<file path="src/rtl/gray_ptr_sync_multi.sv">
// gray_ptr_sync_multi: multi-stage gray pointer + flag synchroniser with registered binary pointer and update pulse (optional step check under GRAY_SYNC_CHECK_EN)
module gray_ptr_sync_multi #(
  parameter int AWIDTH = 3,
  parameter int SYNC_STAGES = 2,
  parameter int FLAG_CNT = 1,
  parameter logic [FLAG_CNT-1:0] FLAG_RST = '0
) (
  input  logic                clk_i,
  input  logic                srst_i,
  input  logic [AWIDTH:0]     pntr_gray_i,
  input  logic [FLAG_CNT-1:0] flag_i,
  output logic [AWIDTH:0]     pntr_gray_o,
  output logic [AWIDTH:0]     pntr_bin_o,
  output logic                pntr_upd_o,
  output logic [FLAG_CNT-1:0] flag_o,
  output logic                gray_err_o
);
  if (SYNC_STAGES < 2 || SYNC_STAGES > 4) begin : g_bad_stages
    $error("gray_ptr_sync_multi: SYNC_STAGES must be in 2..4");
  end
  logic [SYNC_STAGES-1:0][AWIDTH:0]   ptr_q;
  logic [SYNC_STAGES-1:0][FLAG_CNT-1:0] flag_q;
  logic [AWIDTH:0] bin_q, bin_d;
  logic            upd_q, upd_d;
  assign pntr_gray_o = ptr_q[SYNC_STAGES-1];
  assign flag_o      = flag_q[SYNC_STAGES-1];
  assign pntr_bin_o  = bin_q;
  assign pntr_upd_o  = upd_q;
  // gray->binary: each binary bit is the xor of all gray bits at or above it
  always_comb begin
    bin_d = '0;
    for (int i = 0; i <= AWIDTH; i++) bin_d[i] = ^(pntr_gray_o >> i);
    upd_d = bin_d != bin_q;
  end
  // synchroniser chains; first stage takes the raw input with only the reset mux in front
  always_ff @(posedge clk_i) begin
    if (srst_i) begin
      ptr_q  <= '0;
      flag_q <= {SYNC_STAGES{FLAG_RST}};
      bin_q  <= '0;
      upd_q  <= 1'b0;
    end else begin
      ptr_q  <= {ptr_q[SYNC_STAGES-2:0], pntr_gray_i};
      flag_q <= {flag_q[SYNC_STAGES-2:0], flag_i};
      bin_q  <= bin_d;
      upd_q  <= upd_d;
    end
  end
`ifdef GRAY_SYNC_CHECK_EN
  logic [AWIDTH:0] prev_q;
  logic            chk_q, err_q, err_d;
  assign err_d      = err_q | (chk_q & ($countones(pntr_gray_o ^ prev_q) > 1));
  assign gray_err_o = err_q;
  // sticky flag for synchronised pointer moving more than one bit; first edge after reset skipped
  always_ff @(posedge clk_i) begin
    if (srst_i) begin
      prev_q <= '0;
      chk_q  <= 1'b0;
      err_q  <= 1'b0;
    end else begin
      prev_q <= pntr_gray_o;
      chk_q  <= 1'b1;
      err_q  <= err_d;
    end
  end
`else
  assign gray_err_o = 1'b0;
`endif
endmodule

</file>
<file path="config.mk">
export PLATFORM = asap7
export DESIGN_NAME = gray_ptr_sync_multi
export DESIGN_NICKNAME = d
export VERILOG_FILES = /design/src/rtl/gray_ptr_sync_multi.sv
export SDC_FILE = /design/constraint.sdc
export NUM_CORES = 1
export LEC_CHECK = 0
export BUFFER_PORTS_ARGS = -buffer_cell BUFx2_ASAP7_75t_R
export CORE_MARGIN = 1
export CORE_UTILIZATION = 53
export CORNER = TC
export CTS_BUF_LIST = BUFx4_ASAP7_75t_R
export DETAILED_ROUTE_END_ITERATION = 12
export GPL_TIMING_DRIVEN = 0
export PLACE_DENSITY = 0.91
export SYNTH_ARGS = -nofsm -noshare
export SYNTH_HDL_FRONTEND = slang
export SYNTH_SLANG_ARGS = --single-unit
</file>
<file path="constraint.sdc">
# times in ps, capacitances in fF
create_clock -name clk_i -period 250 [get_ports clk_i]
set_clock_uncertainty 10 [all_clocks]
set_input_delay 50 -clock clk_i [delete_from_list [all_inputs] [get_ports clk_i]]
set_output_delay 50 -clock clk_i [all_outputs]
set_load 2 [all_outputs]
</file>
<file path="asap7_excerpts/config.mk">
# From asap7/config.mk (excerpt)
# The design's config.mk overrides what is set with ?=.
export DONT_USE_CELLS          = *x1p*_ASAP7* *xp*_ASAP7*
export DONT_USE_CELLS          += SDF* ICG*
export PLACE_DENSITY ?= 0.60
export MIN_ROUTING_LAYER       ?= M2
export MIN_CLK_ROUTING_LAYER   ?= M4
export MAX_ROUTING_LAYER       ?= M7
</file>
<file path="asap7_excerpts/tech.lef">
# From asap7/lef/asap7_tech_1x_201209.lef (excerpt)
LAYER M1
  TYPE ROUTING ;
  DIRECTION VERTICAL ;
  PITCH 0.036 ;
  WIDTH 0.018 ;
END M1
LAYER M2
  TYPE ROUTING ;
  DIRECTION HORIZONTAL ;
  WIDTH 0.018 ;
  PITCH 0.045 0.036 ;
END M2
LAYER M3
  TYPE ROUTING ;
  DIRECTION VERTICAL ;
  PITCH 0.036 ;
  WIDTH 0.018 ;
END M3
LAYER M4
  TYPE ROUTING ;
  DIRECTION HORIZONTAL ;
  PITCH 0.048 ;
  WIDTH 0.024 ;
END M4
LAYER M5
  TYPE ROUTING ;
  DIRECTION VERTICAL ;
  PITCH 0.048 ;
  WIDTH 0.024 ;
END M5
LAYER M6
  TYPE ROUTING ;
  DIRECTION HORIZONTAL ;
  PITCH 0.064 ;
  WIDTH 0.032 ;
END M6
LAYER M7
  TYPE ROUTING ;
  DIRECTION VERTICAL ;
  PITCH 0.064 ;
  WIDTH 0.032 ;
  TYPE ROUTING ;
  DIRECTION VERTICAL ;
END M7
# From asap7/lef/asap7sc7p5t_28_R_1x_220121a.lef (excerpt)
SITE asap7sc7p5t
  CLASS CORE ;
  SIZE 0.054 BY 0.270 ;
END asap7sc7p5t
</file>
<file path="asap7_excerpts/setRC.tcl">
# From asap7/setRC.tcl (excerpt)
# kohm/um and fF/um, for estimates until the routed wires are extracted.
set_layer_rc -layer M2 -resistance 4.62311E-02 -capacitance 1.84542E-01
set_layer_rc -layer M3 -resistance 3.63251E-02 -capacitance 1.53955E-01
set_layer_rc -layer M4 -resistance 2.03083E-02 -capacitance 1.89434E-01
set_layer_rc -layer M5 -resistance 1.93005E-02 -capacitance 1.71593E-01
set_layer_rc -layer M6 -resistance 1.18619E-02 -capacitance 1.76146E-01
set_layer_rc -layer M7 -resistance 1.25311E-02 -capacitance 1.47030E-01
set_wire_rc -signal -resistance 3.23151E-02 -capacitance 1.73323E-01
set_wire_rc -clock -resistance 5.13971E-02 -capacitance 1.44549E-01
</file>
<file path="asap7_excerpts/cells.lib">
/* An excerpt, not the whole library; the values are those that the flow read. Cells: for some kinds
   of gate, the type with the most instances after synthesis of run 1. Some cells of the worst setup
   path after layout of run 1 are included. Delay tables are given for some arcs of that path, cut
   to the rows and columns near its slews and loads. Units and nominal conditions, the same in each
   file, are given once. Other cells, attributes and tables are omitted. */
/* asap7/lib/NLDM/asap7sc7p5t_INVBUF_RVT_TT_nldm_220122.lib.gz */
library (asap7sc7p5t_INVBUF_RVT_TT_nldm_211120) {
  delay_model : table_lookup;
  capacitive_load_unit (1,ff);
  leakage_power_unit : "1pW";
  time_unit : "1ps";
  voltage_unit : "1V";
  input_threshold_pct_fall : 50;
  input_threshold_pct_rise : 50;
  nom_temperature : 25;
  nom_voltage : 0.7;
  output_threshold_pct_fall : 50;
  output_threshold_pct_rise : 50;
  slew_lower_threshold_pct_fall : 10;
  slew_lower_threshold_pct_rise : 10;
  slew_upper_threshold_pct_fall : 90;
  slew_upper_threshold_pct_rise : 90;
  operating_conditions (PVT_0P7V_25C) {
    process : 1;
    temperature : 25;
    voltage : 0.7;
  }
  lu_table_template (delay_template_7x7_x1) {
    variable_1 : input_net_transition;
    variable_2 : total_output_net_capacitance;
  }
  cell (BUFx2_ASAP7_75t_R) {
    area : 0.0729;
    pin (Y) {
      direction : output;
      function : "A";
      timing () {
        related_pin : "A";
        timing_sense : positive_unate;
        timing_type : combinational;
        cell_fall (delay_template_7x7_x1) {
          index_1 ("5, 10, 20, 40");
          index_2 ("1.44, 2.88");
          values ( \
            "18.469, 21.5177", \
            "20.1543, 23.2247", \
            "23.8343, 26.8191", \
            "30.2713, 33.4216" \
          );
        }
      }
    }
    pin (A) {
      direction : input;
      capacitance : 0.534279;
    }
  }
  cell (INVx1_ASAP7_75t_R) {
    area : 0.04374;
    leakage_power () {
      value : 51.1588;
    }
    pin (Y) {
      direction : output;
      function : "!A";
      timing () {
        related_pin : "A";
        timing_sense : negative_unate;
        timing_type : combinational;
        cell_fall (delay_template_7x7_x1) {
          index_1 ("40, 80");
          index_2 ("0.72, 1.44, 2.88");
          values ( \
            "13.269, 17.8226, 24.5832", \
            "17.3575, 23.7179, 33.1966" \
          );
        }
      }
    }
    pin (A) {
      direction : input;
      capacitance : 0.619928;
    }
  }
}
/* asap7/lib/NLDM/asap7sc7p5t_SEQ_RVT_TT_nldm_220123.lib */
library (asap7sc7p5t_SEQ_RVT_TT_nldm_220123) {
  lu_table_template (delay_template_7x7) {
    variable_1 : input_net_transition;
    variable_2 : total_output_net_capacitance;
  }
  cell (DFFHQNx1_ASAP7_75t_R) {
    area : 0.2916;
    leakage_power () {
      value : 229.737;
    }
    pin (QN) {
      direction : output;
      function : "IQN";
      timing () {
        related_pin : "CLK";
        timing_sense : non_unate;
        timing_type : rising_edge;
        cell_rise (delay_template_7x7) {
          index_1 ("10, 20, 40");
          index_2 ("1.44, 2.88, 5.76");
          values ( \
            "53.4897, 61.4278, 74.7336", \
            "56.7494, 64.6866, 77.9935", \
            "62.1524, 70.0953, 83.3979" \
          );
        }
      }
    }
    pin (CLK) {
      direction : input;
      capacitance : 0.474736;
    }
    pin (D) {
      direction : input;
      capacitance : 0.558822;
    }
    ff (IQN,IQNN) {
      clocked_on : "CLK";
      next_state : "!D";
    }
  }
}
/* asap7/lib/NLDM/asap7sc7p5t_SIMPLE_RVT_TT_nldm_211120.lib.gz */
library (asap7sc7p5t_SIMPLE_RVT_TT_nldm_211120) {
  cell (NOR2x1_ASAP7_75t_R) {
    area : 0.08748;
    leakage_power () {
      value : 82.0628;
    }
    pin (Y) {
      direction : output;
      function : "(!A * !B)";
    }
    pin (A) {
      direction : input;
      capacitance : 1.00136;
    }
    pin (B) {
      direction : input;
      capacitance : 1.01718;
    }
  }
}
</file>
Yosys cells after proc, flatten, opt, wreduce, memory -nomap -nowiden
Cells that the tools add are included.

word-level totals
  word-level logic and storage cells = 11
  input bits = 7
  bits in writable memories = 0
  bits in latches = 0
  ROM bits = 0
  memories = 0
  register bits after elaboration = 15
  output and inout bits = 11

cells by class
  reductions and logical operators = 4
  multiply operators = 0
  bitwise operators = 0
  order comparisons = 0
  shift-type cells = 0
  div/mod/pow operators = 0
  mux-type cells = 0
  equal/unequal tests = 1
  add/subtract/negate cells = 0

operators by type and width
  kind                 number
  XOR reduction 4 bit  4
  != test 4 bit        1

Logic depth before layout (Yosys ltp)
Gate-level depths: netlist of run 1.

  depth after elaboration = 2
  depth in mapped cells = 5

Worst setup path after synthesis of run 1
No wires, ideal clock.

  path kind = register to register
  start point = register ptr_q, in the netlist pntr_gray_o[3]
  end point = register upd_q (netlist: pntr_upd_o)
  clock period less this slack = 238.5 ps
  library setup time = 18.2 ps
  required time = 221.8 ps
  slack = 11.5 ps
  arrival = 210.3 ps
  cell stages (with the launch flop) = 6
  path buffers = 0
  cell sequence = DFFHQNx1 XNOR2x1 XNOR2x1 XNOR2x1 XNOR2x1 OA21x2

between the ends
  longest elaborated chain between the ends = 2
  elaborated cells on any way between the ends = 5
  those cells by class = 1 x eq/ne; 4 x reduce/logical

RTL lines
  what                    line  source
  from (decl)             21    logic [SYNC_STAGES-1:0][AWIDTH:0] ptr_q;
  from (signal assigned)  43    ptr_q <= {ptr_q[SYNC_STAGES-2:0], pntr_gray_i};
  XOR reduction 4 bit     32    for (int i = 0; i <= AWIDTH; i++) bin_d[i] = ^(pntr_gray_o >> i);
  != test 4 bit (*)       33    upd_d = bin_d != bin_q;
  to (signal assigned)    46    upd_q <= upd_d;
  to (decl)               24    logic upd_q, upd_d;

Mark *: on every way between the ends. The rest lies on a longest branch, timed or not.
A chain may end at the register's enable or synchronous reset.

Worst setup path in the final report of run 1
  start point = register ptr_q, in the netlist pntr_gray_o[2]
  end point = output pntr_gray_o[2]

RTL lines
  what       line  source
  to (decl)  12    output logic [AWIDTH:0] pntr_gray_o,

No word-level cell between the ends.

The excerpt's cells in the synthesized netlist of run 1
instances and area
  cell              number  area of all instances (sq um)
  DFFHQNx1          15      4.374
  INVx1             10      0.437
  NOR2x1            9       0.787
  BUFx2             6       0.437
  other types (10)  22      2.449
  total             62      8.486

Worst setup path after layout of run 1, arc by arc
With extracted wires. A load is pins plus wire; the timer also models wire resistance, so a delay can differ from the table's value at that load.

start of the path
  path kind = register to output
  launch clock arrival = 49.2 ps

arcs
  cell      pins     edge in and out  wire delay to the input (ps)  input slew (ps)  fanout  output load (fF)  cell delay (ps)
  DFFHQNx1  CLK->QN  rise->rise       0.0                           18.2             5       4.22              70.1
  INVx1     A->Y     rise->fall       0.4                           49.8             2       1.43              19.1
  BUFx2     A->Y     fall->fall       0.1                           21.3             1       0.56              22.4
  BUFx2     A->Y     fall->fall       0.0                           6.9              1       2.11              20.5

end of the path
  arrival = 182.0 ps
  required time = 190.0 ps
  slack = 8.0 ps

==> impl_results.md, run 1 <==
* Setup TNS at 0 ps
* Synth area leader: DFFHQNx1
* Worst Tran Pin Value at 55.5 ps
* CP endpoint kind: output port
* Clk Latency, worst-skew pair at 49 ps
* Setup Viol. Count Final at 0
* DR DRC count at 0
* Final hold viol count at 0
* Reg2reg end: pntr_upd_o
* Wirelength, routed at about 110 um
* Hold WC Path Type: input port to register
* Cells after Synth at 62
* Hold Path Stages at 2
* Netlist Area Pre-Place at about 8.5 um^2
* RSZ-0062 raised after global routing: false
* Largest net degree at the start of global routing at 11
* Global route overflow at 0
* Initial Util at 56.9%
* CTS tree: done
* Combinational share of power at 14.9%
* Worst reg-to-reg path cell count at 5
* Root Buffer Master: BUFx4
* Fin crit share at 96.8%
* Clk sink count at 15
* P per Cell Area at 13800 mW/mm^2
* Nets at 90
* CTS max path bufs at 2
* Max stage delay on crit path at 70 ps
* H-tree depth at 1
* # diodes at 0
* Die W at 6.00 um
* Data arrival, critical path at about 180 ps
* First-pass GRT wire length at 177 um
* Yosys warns at 1
* Fmax at between 4 and 5 GHz
* Worst path required time at about 190 ps
* Reg-to-reg startpoint: pntr_gray_o[3]
* Core area at 14.9 um^2
* DRT iter0 DRCs at 8
* HPWL Detailed at 90.2 um
* P_sw at 0.0344 mW
* Standard-cell rows at 14
* Crit path cell chain: INVx1 > BUFx2 > BUFx2
* Seq pwr share at approximately 52%
* Crit Path Category: register to output port
* CTS Buf Count at 3
* Most common cell after layout, fill and taps aside: BUFx2
* Tot Pwr at 0.151 mW
* Setup crit start: pntr_gray_o[2]
* Synth Flop Type: DFFHQNx1
* Worst rel slew slack at between 80% and 90%
* Vert. Die Dim at 6.00 um
* Port Buffers at 15
* Worst Hold Slack at 8.47 ps
* CP most frequent cell: BUFx2
* Area contributors post-synth: DFFHQNx1 (52%), XNOR2x1 (10%), NOR2x1 (9.3%)
* CP Capture Point: pntr_gray_o[2]
* DR pass1 iterations at 2
* Most frequent cells in the layout: BUFx2 (21), DFFHQNx1 (14), INVx1 (10)
* Worst-path clk slew at 18 ps
* Period minus WS final at 242 ps
* Crit-path slowest cell: DFFHQNx1
* Drt via density at 4.31
* Unique masters post-synth at 14
* Clock power share at around a third
* Worst setup SP type: register
* Sequential-to-total area share from yosys stat at 51.5%
* GRT Util Overall at under 10%
* Gpl congestion at between 0.4 and 0.5
* Reg2reg setup slack at 13 ps
* I/O pins at 18
* Final ANT Viol Nets at 0
* Via count of the first global-routing pass at 460
* Crit Path Max Fanout at 5
* Syn_area_per_cell at 0.137 um^2
* Average wire per standard cell at 0.973 um
* FF+latch count, synth at 15
* Internal power at 0.116 mW
* Area grow syn2layout at 28.5%
* Worst ir drop on vdd at 3.40 mV
* Sw Share at 22.9%
* Max-cap violation count at 0
* Via count at 474
* Die area at roughly 36 um^2
* Slew Limit Fails at 0
* Status: finished, final reports clean
* Share of layout cells above drive strength 1 at 45.1%
* Synth top area share at approximately half
* Leak at 8.96 nW
* Post-synth net total at 69
* Ys async rst share at 0%
worst max-delay path, delay by kind of cell (launching register included):
kind / cells / cell delay (ps)
flip-flops: 1 / 70
buffers and inverters: 3 / 62
registers in the layout, summed over array words and instances (netlist names):
signal,cells
pntr_bin_o,4
pntr_gray_o,4
ptr_q,4
flag_o,1
flag_q,1
pntr_upd_o,1
power by group through the flow:
| stage | registers (mW) | logic, mW | clock network [mW] |
|---|---|---|---|
| after global routing | 0.0786 | 0.0236 | 0.0528 |
| after CTS | 0.0784 | 0.0224 | 0.0502 |
| after detailed placement | 0.0808 | 0.0224 | 0 |
| after floorplan | 0.0805 | 0.0169 | 0 |
| final | 0.0784 | 0.0224 | 0.0498 |
| after global placement | 0.0807 | 0.0219 | 0 |
metal layers:
| layer | share of wire (%) | GRT usage [%] | routed length [um] |
|---|---|---|---|
| M2 | 27 | 5.41 | 29 |
| M3 | 48 | 8.87 | 51 |
| M4 | 19 | 4.58 | 20 |
| M5 | 4.7 | 2.85 | 5 |
| M6 | 0 | 0 | 0 |
| M7 | 0 | 0 | 0 |
synthesized netlist by cell type, types with 2 or more instances:
cell,number
OR3x1,3
XNOR2x1,5
AND2x2,5
INVx1,10
BUFx2,6
DFFHQNx1,15
NAND2x1,2
OA21x2,2
NOR2x1,9
worst min path at each step:
stage,start,to
6_report,pntr_gray_i[3],ptr_q[3]
5_1_grt,pntr_gray_i[3],ptr_q[3]
4_1_cts,pntr_gray_i[3],ptr_q[3]
3_5_place_dp,ptr_q[3],pntr_gray_o[3]
3_3_place_gp,ptr_q[3],pntr_gray_o[3]
2_1_floorplan,flag_q[0],flag_o
repair_timing:
item                       in CTS  in global routing
setup endpoints to repair       0                  2
resized for setup               0                  1
setup buffers                   0                  1
hold buffers                    0                  0
cells by family after synthesis:
logic type | count (synthesis) | share of synthesized area [%]
AO/OA/AOI/OAI | 4 | 5.15
XOR/XNOR | 6 | 12.2
buffers and inverters | 17 | 11.0
flip-flops | 15 | 51.5
other | 1 | 0.515
AND/OR/NAND/NOR | 19 | 19.6
stage by stage:
step	std cells	worst slack, ps	utilization [%]	area [um^2]
floorplan	62	11.5	-	8.49
global placement	105	4.99	69.8	10.4
detailed placement	105	2.25	69.8	10.4
CTS	109	4.71	72.5	10.8
global route	110	0.723	73.2	10.9
finish	110	7.98	73.2	10.9
final cells by class:
cell class / count / area (um^2)
Tap cell: 28 / 0.816
Sequential cell: 15 / 4.39
Tie cell: 1 / 0.0437
Timing Repair Buffer: 16 / 1.18
Clock buffer: 4 / 0.408
Multi-Input combinational cell: 29 / 3.13
Fill cell: 73 / 3.99
Inverter: 11 / 0.496
Buffer: 6 / 0.437
Power figures use the tool's default switching activity.
==> inputs of run 2 (changes only) <==
--- a/config.mk
+++ b/config.mk
@@ -5,7 +5,7 @@
 export SDC_FILE = /design/constraint.sdc
 export NUM_CORES = 1
 export LEC_CHECK = 0
-export BUFFER_PORTS_ARGS = -buffer_cell BUFx2_ASAP7_75t_R
+export BUFFER_PORTS_ARGS = -buffer_cell BUFx3_ASAP7_75t_R
 export CORE_MARGIN = 1
 export CORE_UTILIZATION = 53
 export CORNER = TC
==> impl_results.md, run 2 (synthesized netlist as in run 1, its figures left out) <==
* Vert. Die Dim at 6.00 um
* Worst Hold Slack at approximately 7.7 ps
* Wirelength, routed at ~100 um
* Status: finished, final reports clean
* Worst path top cell family by delay: XOR/XNOR gates
* Gpl congestion at 0.497
* Via count at 456
* Tot Pwr at 0.152 mW
* M4 wire length at 16 um
* Reg-to-reg startpoint: pntr_gray_o[3]
* CTS max path bufs at 2
* Setup repair bufs after CTS at 0
* Hold Path Sink: flag_q[0]
* Combinational share of power at 15.7%
* CTS Hold Bufs at 0
* Worst ir drop on vdd at 3.58 mV
* Reg2reg end: pntr_upd_o
* Worst setup SP type: register
* P_sw at 0.0341 mW
* Root Buffer Master: BUFx4
* Clk Latency, worst-skew pair at 49 ps
* Seq pwr share at 51.7%
* Internal power at 0.117 mW
* Sw Share at 22.5%
* # diodes at 0
* Average wire per standard cell at 0.945 um
* Fmax at 4.13 GHz
* Crit Path Category: register to register
* Period minus WS final at 242 ps
* Drt via density at 4.18
* HPWL Detailed at 91.3 um
* DRT iter0 DRCs at 7
* Placed cell area at 10.6 um^2
* Fin worst setup slack at about 7.7 ps
* CP endpoint kind: register
* Setup Viol. Count Final at 0
* Final ANT Viol Nets at 0
* Post-place setup slack at 2.44 ps
* Most frequent cells in the layout: DFFHQNx1 (15), BUFx3 (15), INVx1 (10)
* Die W at roughly 6 um
* Largest net degree at the start of global routing at 11
* Initial Util at 56.9%
* Final hold viol count at 0
* Setup TNS at 0 ps
* H-tree depth at 1
* Worst reg-to-reg path cell count at 5
* Nets at 89
* Crit path cell chain: XNOR2x1 > XNOR2x1 > XNOR2x1 > XNOR2x1 > OA21x2
* Via count of the first global-routing pass at 488
* Core occupancy in the finished layout at 74.0%
* GRT Util Overall at 4.14%
* Hold WC Path Type: input port to register
* Port Buffers at 15
* Core area at 14.9 um^2
* CTS tree: done
* DR pass1 iterations at 2
* CTS Buf Count at 3
* Post-Layout Cell Count at 109
* Hold Path Stages at 2
* Crit-path slowest cell: DFFHQNx1
* Max stage delay on crit path at roughly 74 ps
* Hold Startpoint: flag_i
* Global route overflow at 0
* Max-cap violation count at 0
* I/O pins at 18
* Worst path required time at 280 ps
* Clock power share at 32.7%
* Final Cell Area at 11.0 um^2
* Routed wl M3 at 52 um
* First-pass GRT wire length at 187 um
* DR DRC count at 0
* Layout fillers at 79
* Worst path bufs/invs at 0
* Share of layout cells above drive strength 1 at 43.2%
* Placed Cells incl. Taps at 105
* Area grow syn2layout at 29.9%
* CP most frequent cell: XNOR2x1
* Post_cts resized at 0
* Die area at 36.0 um^2
* Fin crit share at 96.9%
* M2 WL at 32 um
* RSZ-0062 raised after global routing: false
* Standard-cell rows at 14
* Worst-path clk slew at 18 ps
* Worst Tran Pin Value at 56.4 ps
* Worst rel slew slack at 82.4%
* P per Cell Area at about 14000 mW/mm^2
* Leak at roughly 9.4 nW
* Crit Path Max Fanout at 5
* Clk sink count at 15
* Reg2reg setup slack at 8 ps
* Data arrival, critical path at about 270 ps
* Slew Limit Fails at 0
==> run 2: cell count changes in the layout (fill, tap and decap cells not counted) <==
cell      delta
BUFx2       -15
DFFHQNx2     -1
DFFHQNx1     +1
BUFx3       +14
==> run 2: cell type report <==
type,count,area [um^2],share of cell area [%]
buffer,6,0.437,3.97
clock buffer,4,0.408,3.70
tap,28,0.816,7.41
sequential,15,4.37,39.7
multi-input combinational,29,3.13,28.4
inverter,11,0.496,4.50
tie,1,0.0437,0.397
timing repair buffer,15,1.31,11.9
==> run 2: worst max-delay path by stage <==
stage | start | end | slack, ps | depth (start not counted)
6_report | pntr_gray_o[3] | pntr_upd_o | 8 | 5
5_1_grt | pntr_gray_o[3] | pntr_upd_o | 0.3 | 5
4_1_cts | pntr_gray_o[3] | pntr_upd_o | 6 | 5
3_5_place_dp | pntr_gray_o[3] | pntr_upd_o | 2 | 5
3_3_place_gp | pntr_gray_o[3] | pntr_upd_o | 5 | 5
2_1_floorplan | pntr_gray_o[3] | pntr_upd_o | 12 | 5
==> run 2: layer usage <==
metal,vias up,part of all wire (%),track usage (%)
M7,-,0,0
M6,0,0,0
M5,0,0.97,0.868
M4,5,16,3.86
M3,20,50,8.68
M2,226,31,6.83
M1,205,-,-
==> run 2: power groups by stage <==
stage,clock (mW),combinational (mW),sequential [mW]
after global routing,0.0523,0.0250,0.0785
after global placement,0,0.0235,0.0807
after floorplan,0,0.0169,0.0805
after CTS,0.0500,0.0240,0.0783
final,0.0495,0.0237,0.0783
after detailed placement,0,0.0240,0.0808
==> inputs of run 3 (changes only) <==
--- a/config.mk
+++ b/config.mk
@@ -5,6 +5,7 @@
 export SDC_FILE = /design/constraint.sdc
 export NUM_CORES = 1
 export LEC_CHECK = 0
+export ABC_AREA = 1
 export BUFFER_PORTS_ARGS = -buffer_cell BUFx3_ASAP7_75t_R
 export CORE_MARGIN = 1
 export CORE_UTILIZATION = 53
@@ -13,6 +14,7 @@
 export DETAILED_ROUTE_END_ITERATION = 12
 export GPL_TIMING_DRIVEN = 0
 export PLACE_DENSITY = 0.91
+export RECOVER_POWER = 100
 export SYNTH_ARGS = -nofsm -noshare
 export SYNTH_HDL_FRONTEND = slang
 export SYNTH_SLANG_ARGS = --single-unit
==> impl_results.md, run 3 <==
* Final ANT Viol Nets at 0
* Netlist Area Pre-Place at between 8 and 9 um^2
* P per Cell Area at 13500 mW/mm^2
* Status: finished, final reports clean
* Final hold viol count at 0
* Most common cell after layout, fill and taps aside: DFFHQNx1
* Vert. Die Dim at 6.08 um
* Most frequent cells in the layout: DFFHQNx1 (15), BUFx2 (14), NOR2x1 (13)
* DR pass1 iterations at 1
* Nets at 92
* Count leader, synth: DFFHQNx1
* Reg2reg setup slack at 35 ps
* RSZ-0062 raised after global routing: false
* Yosys warns at 1
* Standard-cell rows at 14
* Die W at 6.08 um
* Post_cts resized at 0
* GRT Util Overall at around 4.3%
* Worst ir drop on vdd at 4.17 mV
* Worst-path clk slew at 18 ps
* CTS Buf Count at 3
* Hold Startpoint: pntr_gray_i[1]
* Worst reg-to-reg path cell count at 4
* Root Buffer Master: BUFx4
* Worst path required time at 190 ps
* DRT iter0 DRCs at 0
* Die area at 37.0 um^2
* Reg2reg end: pntr_upd_o
* H-tree depth at 1
* Crit-path slowest cell: DFFHQNx1
* Post-place setup slack at approximately 31 ps
* Reg-to-reg startpoint: pntr_gray_o[3]
* Wirelength, routed at 112 um
* CTS Hold Bufs at 0
* Synth top area share at 49.5%
* Crit Path Category: register to output port
* FF+latch count, synth at 15
* Fmax at 4.25 GHz
* Hold Path Stages at 2
* Setup Viol. Count Final at 0
* Commonest cells in the netlist: DFFHQNx1 (15), NOR2x1 (13), INVx1 (11)
* Syn_area_per_cell at 0.136 um^2
* Global route overflow at 0
* Slew Limit Fails at 0
* Cells after Synth at 65
* CP endpoint kind: output port
* CTS max path bufs at 2
* Crit path cell chain: INVx1 > BUFx2 > BUFx3
* Synth area leader: DFFHQNx1
* Worst Tran Pin Value at between 50 and 60 ps
* Core area at 15.3 um^2
* Hold Path Sink: ptr_q[1]
* Crit Path Max Fanout at 3
* CTS tree: done
* Initial Util at between 50 and 60%
* Share of layout cells above drive strength 1 at 44.0%
* Clk sink count at 15
* # diodes at 0
* Leak at between 9 and 10 nW
* Clk Latency, worst-skew pair at 49 ps
* Setup repair bufs after CTS at 0
* I/O pins at 18
* Max-cap violation count at 0
* Area contributors post-synth: DFFHQNx1 (50%), NOR2x1 (13%), AND2x2 (5.9%)
* DR DRC count at 0
* First-pass GRT wire length at 193 um
* Synth Flop Type: DFFHQNx1
* Fin worst setup slack at 14.8 ps
* Via count at 498
* Max stage delay on crit path at roughly 63 ps
* Largest net degree at the start of global routing at 10
* Average wire per standard cell at 1.00 um
* Period minus WS final at 235 ps
* Worst Hold Slack at 8.04 ps
* Hold WC Path Type: input port to register
* Data arrival, critical path at 175 ps
* Unique masters post-synth at 12
* Sequential-to-total area share from yosys stat at 49.5%
* HPWL Detailed at 98.6 um
* Worst rel slew slack at 82.7%
* Area grow syn2layout at 27.4%
* Worst setup SP type: register
* Via count of the first global-routing pass at 517
* Fin crit share at 94.1%
* Post-synth net total at 72
* Gpl congestion at 0.473
* Ys async rst share at 0%
* Port Buffers at 15
* Setup TNS at 0 ps
* Drt via density at between 4 and 5
-- run 3: worst max-delay path, delay by kind of cell (launching register included) --
kind / cells / cell delay [ps]
buf+inv: 3 / 62
flops: 1 / 63
-- run 3: report_power, final --
group	internal [mW]	switching, mW
Sequential	0.0749	0.00260
Combinational	0.0124	0.0120
Clock	0.0287	0.0215
Total	0.116	0.0360
-- run 3: cell type report --
type	count	area [um^2]
Timing Repair Buffer	15	1.20
Inverter	11	0.481
Tap cell	28	0.816
Multi-Input combinational cell	32	3.50
Fill cell	84	4.05
Tie cell	1	0.0437
Sequential cell	15	4.37
Clock buffer	4	0.408
Buffer	6	0.437
-- run 3: worst max path at each step --
| stage | startpoint | endpoint | slack, ps |
|---|---|---|---|
| 6_report | pntr_gray_o[1] | pntr_gray_o[1] | 15 |
| 5_1_grt | pntr_gray_o[1] | pntr_gray_o[1] | 8 |
| 4_1_cts | pntr_gray_o[1] | pntr_gray_o[1] | 13 |
| 3_5_place_dp | pntr_gray_o[3] | pntr_upd_o | 31 |
| 3_3_place_gp | pntr_gray_o[3] | pntr_upd_o | 34 |
| 2_1_floorplan | pntr_gray_o[3] | pntr_upd_o | 39 |
-- run 3: kinds of logic after synthesis --
group | Yosys count | synth area share, %
compound gates | 6 | 7.76
xor+xnor | 7 | 13.0
buf+inv | 17 | 10.4
flops | 15 | 49.5
other cells | 1 | 0.495
simple gates | 19 | 18.8
-- run 3: layer usage --
metal	vias to the layer above	routed length (um)	GRT usage (%)
M5	0	5	2.31
M2	250	34	6.15
M6	0	0	0
M7	-	0	0
M1	216	-	-
M3	23	56	8.98
M4	9	16	4.01
-- run 3: through the flow --
step                      utilization (%)  instances  power, mW  instance area (um^2)
after floorplan                         -         65     0.0984                  8.84
after global placement               71.6        108      0.105                  11.0
after detailed placement             71.6        108      0.106                  11.0
after CTS                            74.3        112      0.154                  11.4
after global routing                 73.5        112      0.156                  11.3
final                                73.5        112      0.152                  11.3
